[src/rtl/rv16_pkg.sv]
// Shared definitions for the rv16 register file and its issue scoreboard.
// Module-level parameters default to these values and may override them.
package rv16_pkg;

  localparam int DATA_W      = 16;
  localparam int REG_DEPTH   = 16;
  localparam int REG_AW      = $clog2(REG_DEPTH);
  localparam int STALL_CNT_W = 16;

  typedef logic [REG_AW-1:0] reg_addr_t;

  localparam reg_addr_t ZERO_REG_ADDR = '0;

endpackage

[src/rtl/rv16_scoreboard.sv]
// Per-register pending tracking for the rv16 issue stage.
// Produces issue-ready from RAW/WAW hazards and counts stalled issue cycles.
module rv16_scoreboard
  import rv16_pkg::*;
#(
  parameter int DEPTH    = REG_DEPTH,
  parameter int AW       = $clog2(DEPTH),
  parameter bit BYPASS   = 1'b1,
  parameter bit ZERO_REG = 1'b1
) (
  input  logic                   i_clk,
  input  logic                   i_reset,
  input  logic [AW-1:0]          i_rs1_addr,
  input  logic [AW-1:0]          i_rs2_addr,
  input  logic                   i_issue_valid,
  input  logic                   i_issue_rd_en,
  input  logic [AW-1:0]          i_issue_rd_addr,
  input  logic                   i_wb_valid,
  input  logic [AW-1:0]          i_wb_addr,
  output logic                   o_issue_ready,
  output logic [DEPTH-1:0]       o_pending,
  output logic [STALL_CNT_W-1:0] o_stall_count
);

  logic [DEPTH-1:0]       r_pending;
  logic [DEPTH-1:0]       w_pending_next;
  logic [STALL_CNT_W-1:0] r_stall_count;
  logic                   w_rs1_blocked;
  logic                   w_rs2_blocked;
  logic                   w_rd_blocked;
  logic                   w_accept;

  // A same-cycle writeback releases a pending register; reads only benefit when data is forwarded.
  function automatic logic addrBlocked(input logic [DEPTH-1:0] pend,
                                       input logic [AW-1:0]    addr,
                                       input logic             wbHit);
    if (ZERO_REG && (addr == AW'(ZERO_REG_ADDR))) return 1'b0;
    return pend[addr] && !wbHit;
  endfunction

  assign w_rs1_blocked = addrBlocked(r_pending, i_rs1_addr,
                                     BYPASS && i_wb_valid && (i_wb_addr == i_rs1_addr));
  assign w_rs2_blocked = addrBlocked(r_pending, i_rs2_addr,
                                     BYPASS && i_wb_valid && (i_wb_addr == i_rs2_addr));
  assign w_rd_blocked  = addrBlocked(r_pending, i_issue_rd_addr,
                                     i_wb_valid && (i_wb_addr == i_issue_rd_addr));

  assign o_issue_ready = !(w_rs1_blocked || w_rs2_blocked || (i_issue_rd_en && w_rd_blocked));
  assign w_accept      = i_issue_valid && o_issue_ready && i_issue_rd_en;

  // Set is applied after clear so a newly issued writer keeps ownership of the register.
  always_comb begin
    w_pending_next = r_pending;
    if (i_wb_valid) w_pending_next[i_wb_addr] = 1'b0;
    if (w_accept)   w_pending_next[i_issue_rd_addr] = 1'b1;
    if (ZERO_REG)   w_pending_next[0] = 1'b0;
  end

  always_ff @(posedge i_clk) begin
    if (i_reset) begin
      r_pending     <= '0;
      r_stall_count <= '0;
    end else begin
      r_pending <= w_pending_next;
      if (i_issue_valid && !o_issue_ready && (r_stall_count != '1))
        r_stall_count <= r_stall_count + STALL_CNT_W'(1);
    end
  end

  assign o_pending     = r_pending;
  assign o_stall_count = r_stall_count;

endmodule

[src/rtl/rv16_regfile_sb.sv]
// rv16 register file: storage array, read ports with writeback forwarding,
// and the issue scoreboard that stalls decode on register hazards.
module rv16_regfile_sb
  import rv16_pkg::*;
#(
  parameter int DATA     = DATA_W,
  parameter int DEPTH    = REG_DEPTH,
  parameter int AW       = $clog2(DEPTH),
  parameter bit BYPASS   = 1'b1,
  parameter bit ZERO_REG = 1'b1
) (
  input  logic                   rv16_reg_clock,
  input  logic                   rv16_reg_reset,
  input  logic [AW-1:0]          rs1_addr_in,
  input  logic [AW-1:0]          rs2_addr_in,
  output logic [DATA-1:0]        rs1_reg_out,
  output logic [DATA-1:0]        rs2_reg_out,
  input  logic                   issue_valid_in,
  input  logic                   issue_rd_en_in,
  input  logic [AW-1:0]          issue_rd_addr_in,
  output logic                   issue_ready_out,
  input  logic                   wb_valid_in,
  input  logic [AW-1:0]          wb_addr_in,
  input  logic [DATA-1:0]        wb_data_in,
  output logic [DEPTH-1:0]       pending_out,
  output logic [STALL_CNT_W-1:0] stall_count_out
);

  logic [DATA-1:0] r_mem [DEPTH];
  logic            w_wb_write;
  logic            w_rs1_zero;
  logic            w_rs2_zero;

  assign w_wb_write = wb_valid_in && !(ZERO_REG && (wb_addr_in == AW'(ZERO_REG_ADDR)));
  assign w_rs1_zero = ZERO_REG && (rs1_addr_in == AW'(ZERO_REG_ADDR));
  assign w_rs2_zero = ZERO_REG && (rs2_addr_in == AW'(ZERO_REG_ADDR));

  always_ff @(posedge rv16_reg_clock) begin
    if (rv16_reg_reset) begin
      for (int i = 0; i < DEPTH; i++) r_mem[i] <= '0;
    end else if (w_wb_write) begin
      r_mem[wb_addr_in] <= wb_data_in;
    end
  end

  // Forwarding only applies to a write that will actually land in the array.
  assign rs1_reg_out = (BYPASS && w_wb_write && (wb_addr_in == rs1_addr_in)) ? wb_data_in :
                       w_rs1_zero ? '0 : r_mem[rs1_addr_in];
  assign rs2_reg_out = (BYPASS && w_wb_write && (wb_addr_in == rs2_addr_in)) ? wb_data_in :
                       w_rs2_zero ? '0 : r_mem[rs2_addr_in];

  rv16_scoreboard #(
    .DEPTH    (DEPTH),
    .AW       (AW),
    .BYPASS   (BYPASS),
    .ZERO_REG (ZERO_REG)
  ) u_scoreboard (
    .i_clk           (rv16_reg_clock),
    .i_reset         (rv16_reg_reset),
    .i_rs1_addr      (rs1_addr_in),
    .i_rs2_addr      (rs2_addr_in),
    .i_issue_valid   (issue_valid_in),
    .i_issue_rd_en   (issue_rd_en_in),
    .i_issue_rd_addr (issue_rd_addr_in),
    .i_wb_valid      (wb_valid_in),
    .i_wb_addr       (wb_addr_in),
    .o_issue_ready   (issue_ready_out),
    .o_pending       (pending_out),
    .o_stall_count   (stall_count_out)
  );

endmodule

[config.mk]
export PLATFORM = ihp-sg13g2
export DESIGN_NAME = rv16_regfile_sb
export DESIGN_NICKNAME = d
export VERILOG_FILES = /design/src/rtl/rv16_pkg.sv /design/src/rtl/rv16_scoreboard.sv /design/src/rtl/rv16_regfile_sb.sv
export SDC_FILE = /design/constraint.sdc
export NUM_CORES = 1
export LEC_CHECK = 0
export BUFFER_PORTS_ARGS = -buffer_cell sg13g2_buf_2
export CAP_MARGIN = 30
export CORE_MARGIN = 30
export CORE_UTILIZATION = 27
export DETAILED_ROUTE_END_ITERATION = 7
export PLACE_DENSITY = 0.39
export REMOVE_ABC_BUFFERS = 1
export SYNTH_ARGS = -nofsm -noshare
export SYNTH_HDL_FRONTEND = slang
export SYNTH_SLANG_ARGS = --single-unit
export TNS_END_PERCENT = 20
[constraint.sdc]
create_clock -name rv16_reg_clock -period 1.9 [get_ports rv16_reg_clock]
set_input_delay 0.19 -clock rv16_reg_clock [delete_from_list [all_inputs] [get_ports rv16_reg_clock]]
set_output_delay 0.19 -clock rv16_reg_clock [all_outputs]
set_load 0.01 [all_outputs]
==> results.toml, run 1 <==
[yosys]
synth-seq-cells = 271
ys_top_cells_by_area = "dfrbpq_1 46%, mux4_1 18%, a22oi_1 7.8%, inv_1 4.1%, o21ai_1 4.0%"
synth_ff_type = "dfrbpq_1"
synth_cell_types = 34
ys_seq_area_share_pct = 45.9
syn-cell-area_sq_mm = 0.0290
synth_area_leader_cell = "dfrbpq_1"
synthCells = 1575
syn_area_per_cell_sq_um = 18.4
synth_top_area_share_pct = 45.9
synth.most_common_cell = "dfrbpq_1"
yosys_warnings = 1
synthTopCellsByCount = "271 x dfrbpq_1, 219 x inv_1, 208 x a22oi_1"

[drt]
vias_per_cell = 6.19
drc = 0
drt-pass1-iter-count = 4
vias = 12700
drt_iter0_markers = 474
finalWirelength_microns = 84600
ant_nets = 0
wl_per_cell_microns = 41.3

[cells_and_area]
antennaDiodeCount = 0
drive_above_1_share_pct = 13.0
fillCellCount = 6934
multi_input_area_sq_mm = 0.0127
nets = 2083
layout.area.seq_sq_mm = 0.0133
post-route-util_pct = 32.8
synthToLayoutAreaGrowth_pct = 20.4
layoutNonFillerInstCount = 2051

[die]
start_util_pct = 27.3
placeableCoreArea_sq_mm = 0.106
rows = 86
tap_cells = 0
die_area_sq_mm = 0.150
die_h_microns = 388
die_w_microns = 388
io_pins = 102

[critical_path]
arrival_ns = 1.57
end_kind = "primary output"
worstSetupStartpointType = "flop"
reg2reg_depth = 9
critPathKind = "reg2out"
critPathMaxFanout = 7
crit_required_ns = 1.71

[sta]
finalCritPeriodShare_pct = 92.7
drv_fanout = 0
setup_viol = 0
hold_slack_ns = 0.0941
fin_crit_ns = 1.76
fmax_mhz = 568
worst_slew_pin_slew_ns = 0.498
clock_skew_ns = 0.00614
hold_viol = 0
slew_violations = 0
slew_headroom_pct = 80.2
rsz0062_at_grt = "true"

[global_routing]
grt_overflow = 0
grt_max_degree = 9
grt_first_pass_wirelength_microns = 119000
antenna_found_initial = 1
grt_pass1_vias = 13600
track_usage_pct = 7.29

[clocking]
clk_latency_ns = 0.28
clk_pin_slew_worst_paths_ns = 0.02
cts_max_level = 3
clock-sinks = 271
cts.root.buffer_cell = "buf_16"
cts_buffer_depth = 3
numCtsBuffers = 43
cts_tree = "done"

[power]
p_per_area_mw_per_mm2 = 421
ir_worst_vdd_mv = 9.84
power_leakage_uw = 4.63

[min_path]
hold_depth = 3
hold_class = "in2reg"

[placement]
place_inst = 2000
gp_congestion = 0.496
portBuffers = 100
hpwl_microns = 65000

[run]
max_cap_viol_count = 0

[run_status]
status = "completed"
-- state kept, by name, indices dropped and copies added, names as in the netlist --
| signal | count |
|---|---|
| r_mem | 240 |
| u_scoreboard.o_pending | 15 |
| u_scoreboard.o_stall_count | 16 |
-- where the power goes --
group          internal, uW  switching [uW]  total [uW]
Sequential             7820            38.6        7860
Clock                  3750            1920        5680
Combinational           563             592        1150
-- worst max-delay path: stages, from the launching register on --
cell	delay [ns]
dfrbpq_1	0.27
mux2_1	0.16
mux2_1	0.12
mux4_1	0.20
a221oi_1	0.17
buf_2	0.15
buf_2	0.12
buf_2	0.11
-- routing by layer --
metal   track usage, %  up-vias  routed length (microns)
Metal1               -     6564                        -
Metal4         0.00561        4                      683
Metal3            13.2      122                    42400
Metal2            16.1     5998                    41500
Metal5          0.0227        -                       84
-- cells in the final DEF, fill, tap and decap left out, types with 10 or more instances in the layout --
| cell | instances |
|---|---|
| buf_4 | 28 |
| nand2_1 | 112 |
| mux2_1 | 40 |
| mux4_1 | 138 |
| buf_2 | 164 |
| dfrbpq_1 | 270 |
| buf_8 | 21 |
| or3_1 | 11 |
| buf_1 | 145 |
| o21ai_1 | 128 |
| and2_1 | 10 |
| a22oi_1 | 208 |
| a21oi_1 | 26 |
| inv_1 | 220 |
| nor3_1 | 19 |
| nand2b_1 | 100 |
| nand4_1 | 14 |
| nor2b_1 | 15 |
| nor2_1 | 13 |
| tiehi | 271 |
| buf_16 | 49 |
-- stage by stage --
| stage | setup WS (ns) | instance area (sq um) | setup TNS (ns) | total power (uW) |
|---|---|---|---|---|
| 4_1_cts | 0.0291 | 34800 | 0 | 14800 |
| 3_5_place_dp | -0.186 | 32600 | -2.22 | 9070 |
| 2_1_floorplan | -0.0760 | 29200 | -0.772 | 8450 |
| 6_report | 0.138 | 34900 | 0 | 14700 |
| 5_1_grt | -0.0159 | 34900 | -0.0216 | 15100 |
| 3_3_place_gp | 0.0213 | 32600 | 0 | 9070 |
-- worst paths after layout --
path | from | end | slack [ns]
max | u_scoreboard.o_pending[6] | issue_ready_out | 0.14
min | wb_data_in[11] | r_mem[6][11] | 0.09
max reg2reg | u_scoreboard.o_pending[6] | u_scoreboard.o_stall_count[6] | 0.25
min reg2reg | r_mem[11][15] | r_mem[11][15] | 0.31
-- kinds of logic after synthesis --
logic type,synth area share (%)
AOI/OAI and AO/OA,12.9
xor gates and xnor gates,0.652
buffers and inverters,10.1
DFF,45.9
muxes,20.7
other,0.0501
and+or+nand+nor,9.76
-- layout make-up --
cell class              count  share of cell area (%)
flip-flops and latches    271                    38.1
tie cells                 272                    5.66
clock buffers              49                    6.38
repair buffers            358                    9.87
clock inverters             1                  0.0156
multi-input cells         881                    36.6
inverters                 219                    3.42
-- timing repair --
item                                    4_1_cts  5_1_grt
resized for setup                             3        6
setup buffers                                 0        1
hold buffers                                  0        0
pin swaps                                     0        2
endpoints found under the setup margin       16       19
Power figures use the tool's default switching activity.
==> run 2, diff against run 1 <==
--- a/config.mk
+++ b/config.mk
@@ -6,11 +6,10 @@
 export NUM_CORES = 1
 export LEC_CHECK = 0
 export BUFFER_PORTS_ARGS = -buffer_cell sg13g2_buf_2
-export CAP_MARGIN = 30
 export CORE_MARGIN = 30
 export CORE_UTILIZATION = 27
 export DETAILED_ROUTE_END_ITERATION = 7
-export PLACE_DENSITY = 0.39
+export PLACE_DENSITY = 0.4
 export REMOVE_ABC_BUFFERS = 1
 export SYNTH_ARGS = -nofsm -noshare
 export SYNTH_HDL_FRONTEND = slang
==> constraint.sdc (replaced) <==
create_clock -name rv16_reg_clock -period 1.91 [get_ports rv16_reg_clock]
set_input_delay 0.191 -clock rv16_reg_clock [delete_from_list [all_inputs] [get_ports rv16_reg_clock]]
set_output_delay 0.191 -clock rv16_reg_clock [all_outputs]
set_load 0.01 [all_outputs]
==> results.toml, run 2 (synthesis gave the netlist of run 1 again) <==
[drt]
vias_per_cell = 6.26
vias = 12800
dr_wl_metal3_microns = 41200
drt_iter0_markers = 569
wl_metal2_microns = 41400
drc = 0
drt-pass1-iter-count = 4
wl_per_cell_microns = 41.2
ant_nets = 0
dr_wl_metal4_microns = 1510
finalWirelength_microns = 84200

[die]
rows = 86
die_area_sq_mm = 0.150
placeableCoreArea_sq_mm = 0.106
io_pins = 102
die_w_microns = 388
die_h_microns = 388
tap_cells = 0
start_util_pct = 27.3

[clocking]
clk_pin_slew_worst_paths_ns = 0.02
clock-sinks = 271
clk_latency_ns = 0.28
hold_buffers = 0
cts_buffer_depth = 3
cts.root.buffer_cell = "buf_16"
numCtsBuffers = 43
cts_tree = "done"
cts_max_level = 3

[sta]
fin_crit_ns = 1.80
drv_fanout = 0
setup_viol = 0
slew_violations = 0
finalCritPeriodShare_pct = 94.3
clock_skew_ns = 0.00673
hold_viol = 0
slew_headroom_pct = 82.4
fmax_mhz = 555
rsz0062_at_grt = "false"
hold_slack_ns = 0.0995
worst_slew_pin_slew_ns = 0.442
setup_ws_ns = 0.109

[power]
p_per_area_mw_per_mm2 = 420
ir_worst_vdd_mv = 6.77
power_leakage_uw = 4.62

[placement]
post-place-ws_ns = -0.145
dpl-instance-area_sq_mm = 0.0325
hpwl_microns = 63600
portBuffers = 100
gp_congestion = 0.504
place_inst = 1994

[critical_path]
crit_required_ns = 1.72
reg2reg_depth = 8
end_kind = "primary output"
arrival_ns = 1.61
reg2reg_slack_ns = 0.20
cp-startpoint = "rs1_addr_in[0]"
endpoint = "rs1_reg_out[15]"
critPathKind = "in2out"
worstSetupStartpointType = "primary input"
r2r-end = "u_scoreboard.o_stall_count[3]"
r2r_start = "u_scoreboard.o_stall_count[2]"
critPathMaxFanout = 8

[min_path]
hold_depth = 3
hold_class = "in2reg"

[global_routing]
grt_max_degree = 9
grt_first_pass_wirelength_microns = 118000
track_usage_pct = 7.23
grt_overflow = 0
antenna_found_initial = 0
grt_pass1_vias = 13400

[cells_and_area]
largest_register_ffs = 240
synthToLayoutAreaGrowth_pct = 19.9
fillCellCount = 6985
layoutNonFillerInstCount = 2044
antennaDiodeCount = 0
top_register = "r_mem"
nets = 2076
final_cell_mix = "271 x dfrbpq_1, 271 x tiehi, 220 x inv_1"
finalInstanceArea_sq_mm = 0.0347
drive_above_1_share_pct = 12.7

[run_status]
status = "completed"

[run]
max_cap_viol_count = 0
run 2: repair_timing:
item | in CTS | in global routing
setup buffers | 0 | 0
pin swaps | 0 | 1
endpoints found under the setup margin | 13 | 19
resized for setup | 2 | 8
run 2: metrics by stage:
step           setup TNS, ns  total power (uW)  utilization (%)
3_3_place_gp           -1.49              9010             30.6
2_1_floorplan         -0.637              8400                -
3_5_place_dp           -1.28              9010             30.6
6_report                   0             14600             32.7
5_1_grt                    0             15000             32.7
4_1_cts                    0             14700             32.7
run 2: layout make-up:
class | instances | area [sq um] | share of cell area (%)
Sequential cell | 271 | 13300 | 38.2
Timing Repair Buffer | 351 | 3310 | 9.54
Tie cell | 272 | 1970 | 5.68
Multi-Input combinational cell | 881 | 12800 | 36.7
Clock inverter | 1 | 5.44 | 0.0157
Clock buffer | 49 | 2220 | 6.40
Inverter | 219 | 1190 | 3.43
run 2: routing by layer:
| metal | share of wire [%] | global-route usage (%) |
|---|---|---|
| Metal5 | 0 | 0 |
| Metal4 | 1.8 | 0.0702 |
| Metal3 | 49 | 12.8 |
| Metal2 | 49 | 16.3 |
run 2: worst min-delay path by stage:
stage	startpoint	slack (ns)	end
final	wb_data_in[13]	0.1	r_mem[10][13]
after global routing	wb_data_in[13]	0.05	r_mem[10][13]
after CTS	wb_data_in[13]	0.04	r_mem[10][13]
after detailed placement	r_mem[10][3]	0.30	r_mem[10][3]
after global placement	r_mem[5][14]	0.30	r_mem[5][14]
after floorplan	rv16_reg_reset	0.24	u_scoreboard.o_stall_count[10]
run 2: where the power goes:
part	internal, uW	switching (uW)
Clock	3730	1900
Sequential	7780	36.3
Combinational	548	587
run 2: critical path, cell delays in order:
cell	delay, ns
buf_2	0.09
buf_2	0.12
buf_1	0.28
buf_1	0.26
mux4_1	0.20
mux4_1	0.23
a22oi_1	0.08
inv_1	0.06
buf_2	0.09
==> run 3, diff against run 2 <==
--- a/config.mk
+++ b/config.mk
@@ -5,12 +5,14 @@
 export SDC_FILE = /design/constraint.sdc
 export NUM_CORES = 1
 export LEC_CHECK = 0
+export ABC_AREA = 1
 export BUFFER_PORTS_ARGS = -buffer_cell sg13g2_buf_2
 export CORE_MARGIN = 30
 export CORE_UTILIZATION = 27
 export DETAILED_ROUTE_END_ITERATION = 7
 export PLACE_DENSITY = 0.4
 export REMOVE_ABC_BUFFERS = 1
+export SKIP_CTS_REPAIR_TIMING = 1
 export SYNTH_ARGS = -nofsm -noshare
 export SYNTH_HDL_FRONTEND = slang
 export SYNTH_SLANG_ARGS = --single-unit
==> results.toml, run 3 <==
[run_status]
status = "completed"

[power]
switchingPower_uw = 3030
switching_share_pct = 20.2
power_uw = 15000
comb_power_share_pct = 9.3
p_clk_share_pct = 38.3
power_leakage_uw = 4.64
p_seq_share_pct = 52.3
p_int_uw = 12000
p_per_area_mw_per_mm2 = 419
ir_worst_vdd_mv = 11.0

[drt]
ant_nets = 0
drt-pass1-iter-count = 5
drt_iter0_markers = 1050
wl_per_cell_microns = 39.3
finalWirelength_microns = 107000
vias_per_cell = 6.19
vias = 16900
drc = 0

[placement]
gp_congestion = 0.505
portBuffers = 100
dpl-instance-area_sq_mm = 0.0336
place_inst = 2679
hpwl_microns = 82600

[critical_path]
r2r-end = "u_scoreboard.o_pending[14]"
reg2reg_depth = 13
end_kind = "primary output"
arrival_ns = 1.61
critPathKind = "in2out"
worstSetupStartpointType = "primary input"
critPathMaxFanout = 8
r2r_start = "u_scoreboard.o_pending[9]"
reg2reg_slack_ns = 0.21
crit_required_ns = 1.72

[global_routing]
antenna_found_initial = 1
track_usage_pct = 9.05
grt_pass1_vias = 17300
grt_overflow = 0
grt_first_pass_wirelength_microns = 150000
grt_max_degree = 9

[sta]
hold_viol = 0
fin_crit_ns = 1.80
clock_skew_ns = 0.0140
setup_viol = 0
rsz0062_at_grt = "false"
worst_slew_pin_slew_ns = 0.486
fin_tns_setup_ns = 0
slew_violations = 0
fmax_mhz = 556
finalCritPeriodShare_pct = 94.2
slew_headroom_pct = 80.6
hold_slack_ns = 0.100
drv_fanout = 0

[yosys]
synth_cell_types = 32
synth_area_leader_cell = "dfrbpq_1"
syn-cell-area_sq_mm = 0.0293
synthMuxAreaShare_pct = 0
synthTopCellsByCount = "515 x o21ai_1, 351 x nand2_1, 271 x dfrbpq_1"
synth_ff_type = "dfrbpq_1"
ys_seq_area_share_pct = 45.4
synthCells = 2173
synth_compound_area_share_pct = 25.7
yosys_warnings = 1
synth_comb_area_leader = "compound AO/OA/AOI/OAI gates"
syn_area_per_cell_sq_um = 13.5
synth-seq-cells = 271
synth_top_area_share_pct = 45.4
synth.most_common_cell = "o21ai_1"
synth_xor_area_share_pct = 0.843
synthSimpleGateAreaFrac_pct = 18.0
ys_top_cells_by_area = "dfrbpq_1 45%, o21ai_1 16%, nand2_1 8.7%, a21oi_1 7.3%, buf_1 4.4%"

[clocking]
cts.root.buffer_cell = "buf_16"
clk_latency_ns = 0.29
numCtsBuffers = 43
cts_buffer_depth = 3
clock-sinks = 271
cts_max_level = 3
cts_tree = "done"
clk_pin_slew_worst_paths_ns = 0.02

[die]
placeableCoreArea_sq_mm = 0.108
start_util_pct = 27.1
die_h_microns = 389
die_area_sq_mm = 0.151
tap_cells = 0
die_w_microns = 389
io_pins = 102
rows = 87

[cells_and_area]
largest_register_ffs = 240
finalInstanceArea_sq_mm = 0.0358
final_cell_mix = "515 x o21ai_1, 351 x nand2_1, 271 x dfrbpq_1, 271 x tiehi, 235 x a21oi_1"
layout_commonest_cell = "o21ai_1"
antennaDiodeCount = 0
top_register = "r_mem"
nets = 2761
synthToLayoutAreaGrowth_pct = 22.4
layoutNonFillerInstCount = 2729
drive_above_1_share_pct = 11.3
fillCellCount = 7356

[min_path]
hp-start = "wb_data_in[0]"
hold_depth = 3
min_to = "r_mem[9][0]"
hold_class = "in2reg"

[run]
max_cap_viol_count = 0
[run 3: cell families after synthesis]
| family | Yosys count |
|---|---|
| XOR/XNOR | 17 |
| other | 2 |
| AO/OA/AOI/OAI | 810 |
| flip-flops | 271 |
| AND/OR/NAND/NOR | 641 |
| buffers and inverters | 432 |
[run 3: power groups by stage]
| stage | sequential [uW] | combinational [uW] | clock (uW) |
|---|---|---|---|
| finish | 7840 | 1400 | 5750 |
| floorplan | 7900 | 576 | 0 |
| CTS | 7840 | 1390 | 5780 |
| detailed placement | 7910 | 1390 | 0 |
| global placement | 7910 | 1390 | 0 |
| global route | 7850 | 1550 | 6000 |
[run 3: final cells by class]
cell class / count / area (sq um) / share of cell area (%)
inverters: 227 / 1270 / 3.56
tie cells: 272 / 1970 / 5.51
repair buffers: 441 / 4010 / 11.2
multi-input cells: 1468 / 13000 / 36.4
flip-flops and latches: 271 / 13300 / 37.1
clock inverters: 1 / 5.44 / 0.0152
clock buffers: 49 / 2220 / 6.21
[run 3: per-layer routing]
metal / routed length [microns] / share of wire [%] / vias to the layer above / GRT usage (%)
Metal5: 476 / 0.44 / - / 0.129
Metal4: 4160 / 3.9 / 19 / 0.288
Metal3: 52600 / 49 / 506 / 16.1
Metal2: 49900 / 47 / 8033 / 20.1
Metal1: - / - / 8341 / -
[run 3: how the worst max path moves through the flow]
stage,from,endpoint,slack [ns],depth (start not counted)
floorplan,rs2_addr_in[2],rs2_reg_out[12],-0.44,7
global placement,rs1_addr_in[1],u_scoreboard.o_pending[14],0.05,15
detailed placement,rs1_addr_in[0],rs1_reg_out[9],0.07,10
CTS,rs1_addr_in[0],rs1_reg_out[9],0.07,10
global route,rs2_addr_in[2],rs2_reg_out[7],0.002,12
finish,rs1_addr_in[2],rs1_reg_out[9],0.11,12
[run 3: stage by stage]
stage | setup WS, ns | utilization [%]
6_report | 0.110 | 33.1
5_1_grt | 0.00159 | 33.1
4_1_cts | 0.0652 | 33.1
3_5_place_dp | 0.0736 | 31.0
3_3_place_gp | 0.0545 | 31.0
2_1_floorplan | -0.439 | -
[run 3: worst max-delay path, cell delays in order]
cell and delay [ns]:
buf_2 0.08, inv_1 0.13, buf_1 0.16, nor2_1 0.12, inv_1 0.06, buf_2 0.18, o21ai_1 0.20, nand2_1 0.09
nand3_1 0.05, nand3_1 0.11, o21ai_1 0.09, buf_2 0.14
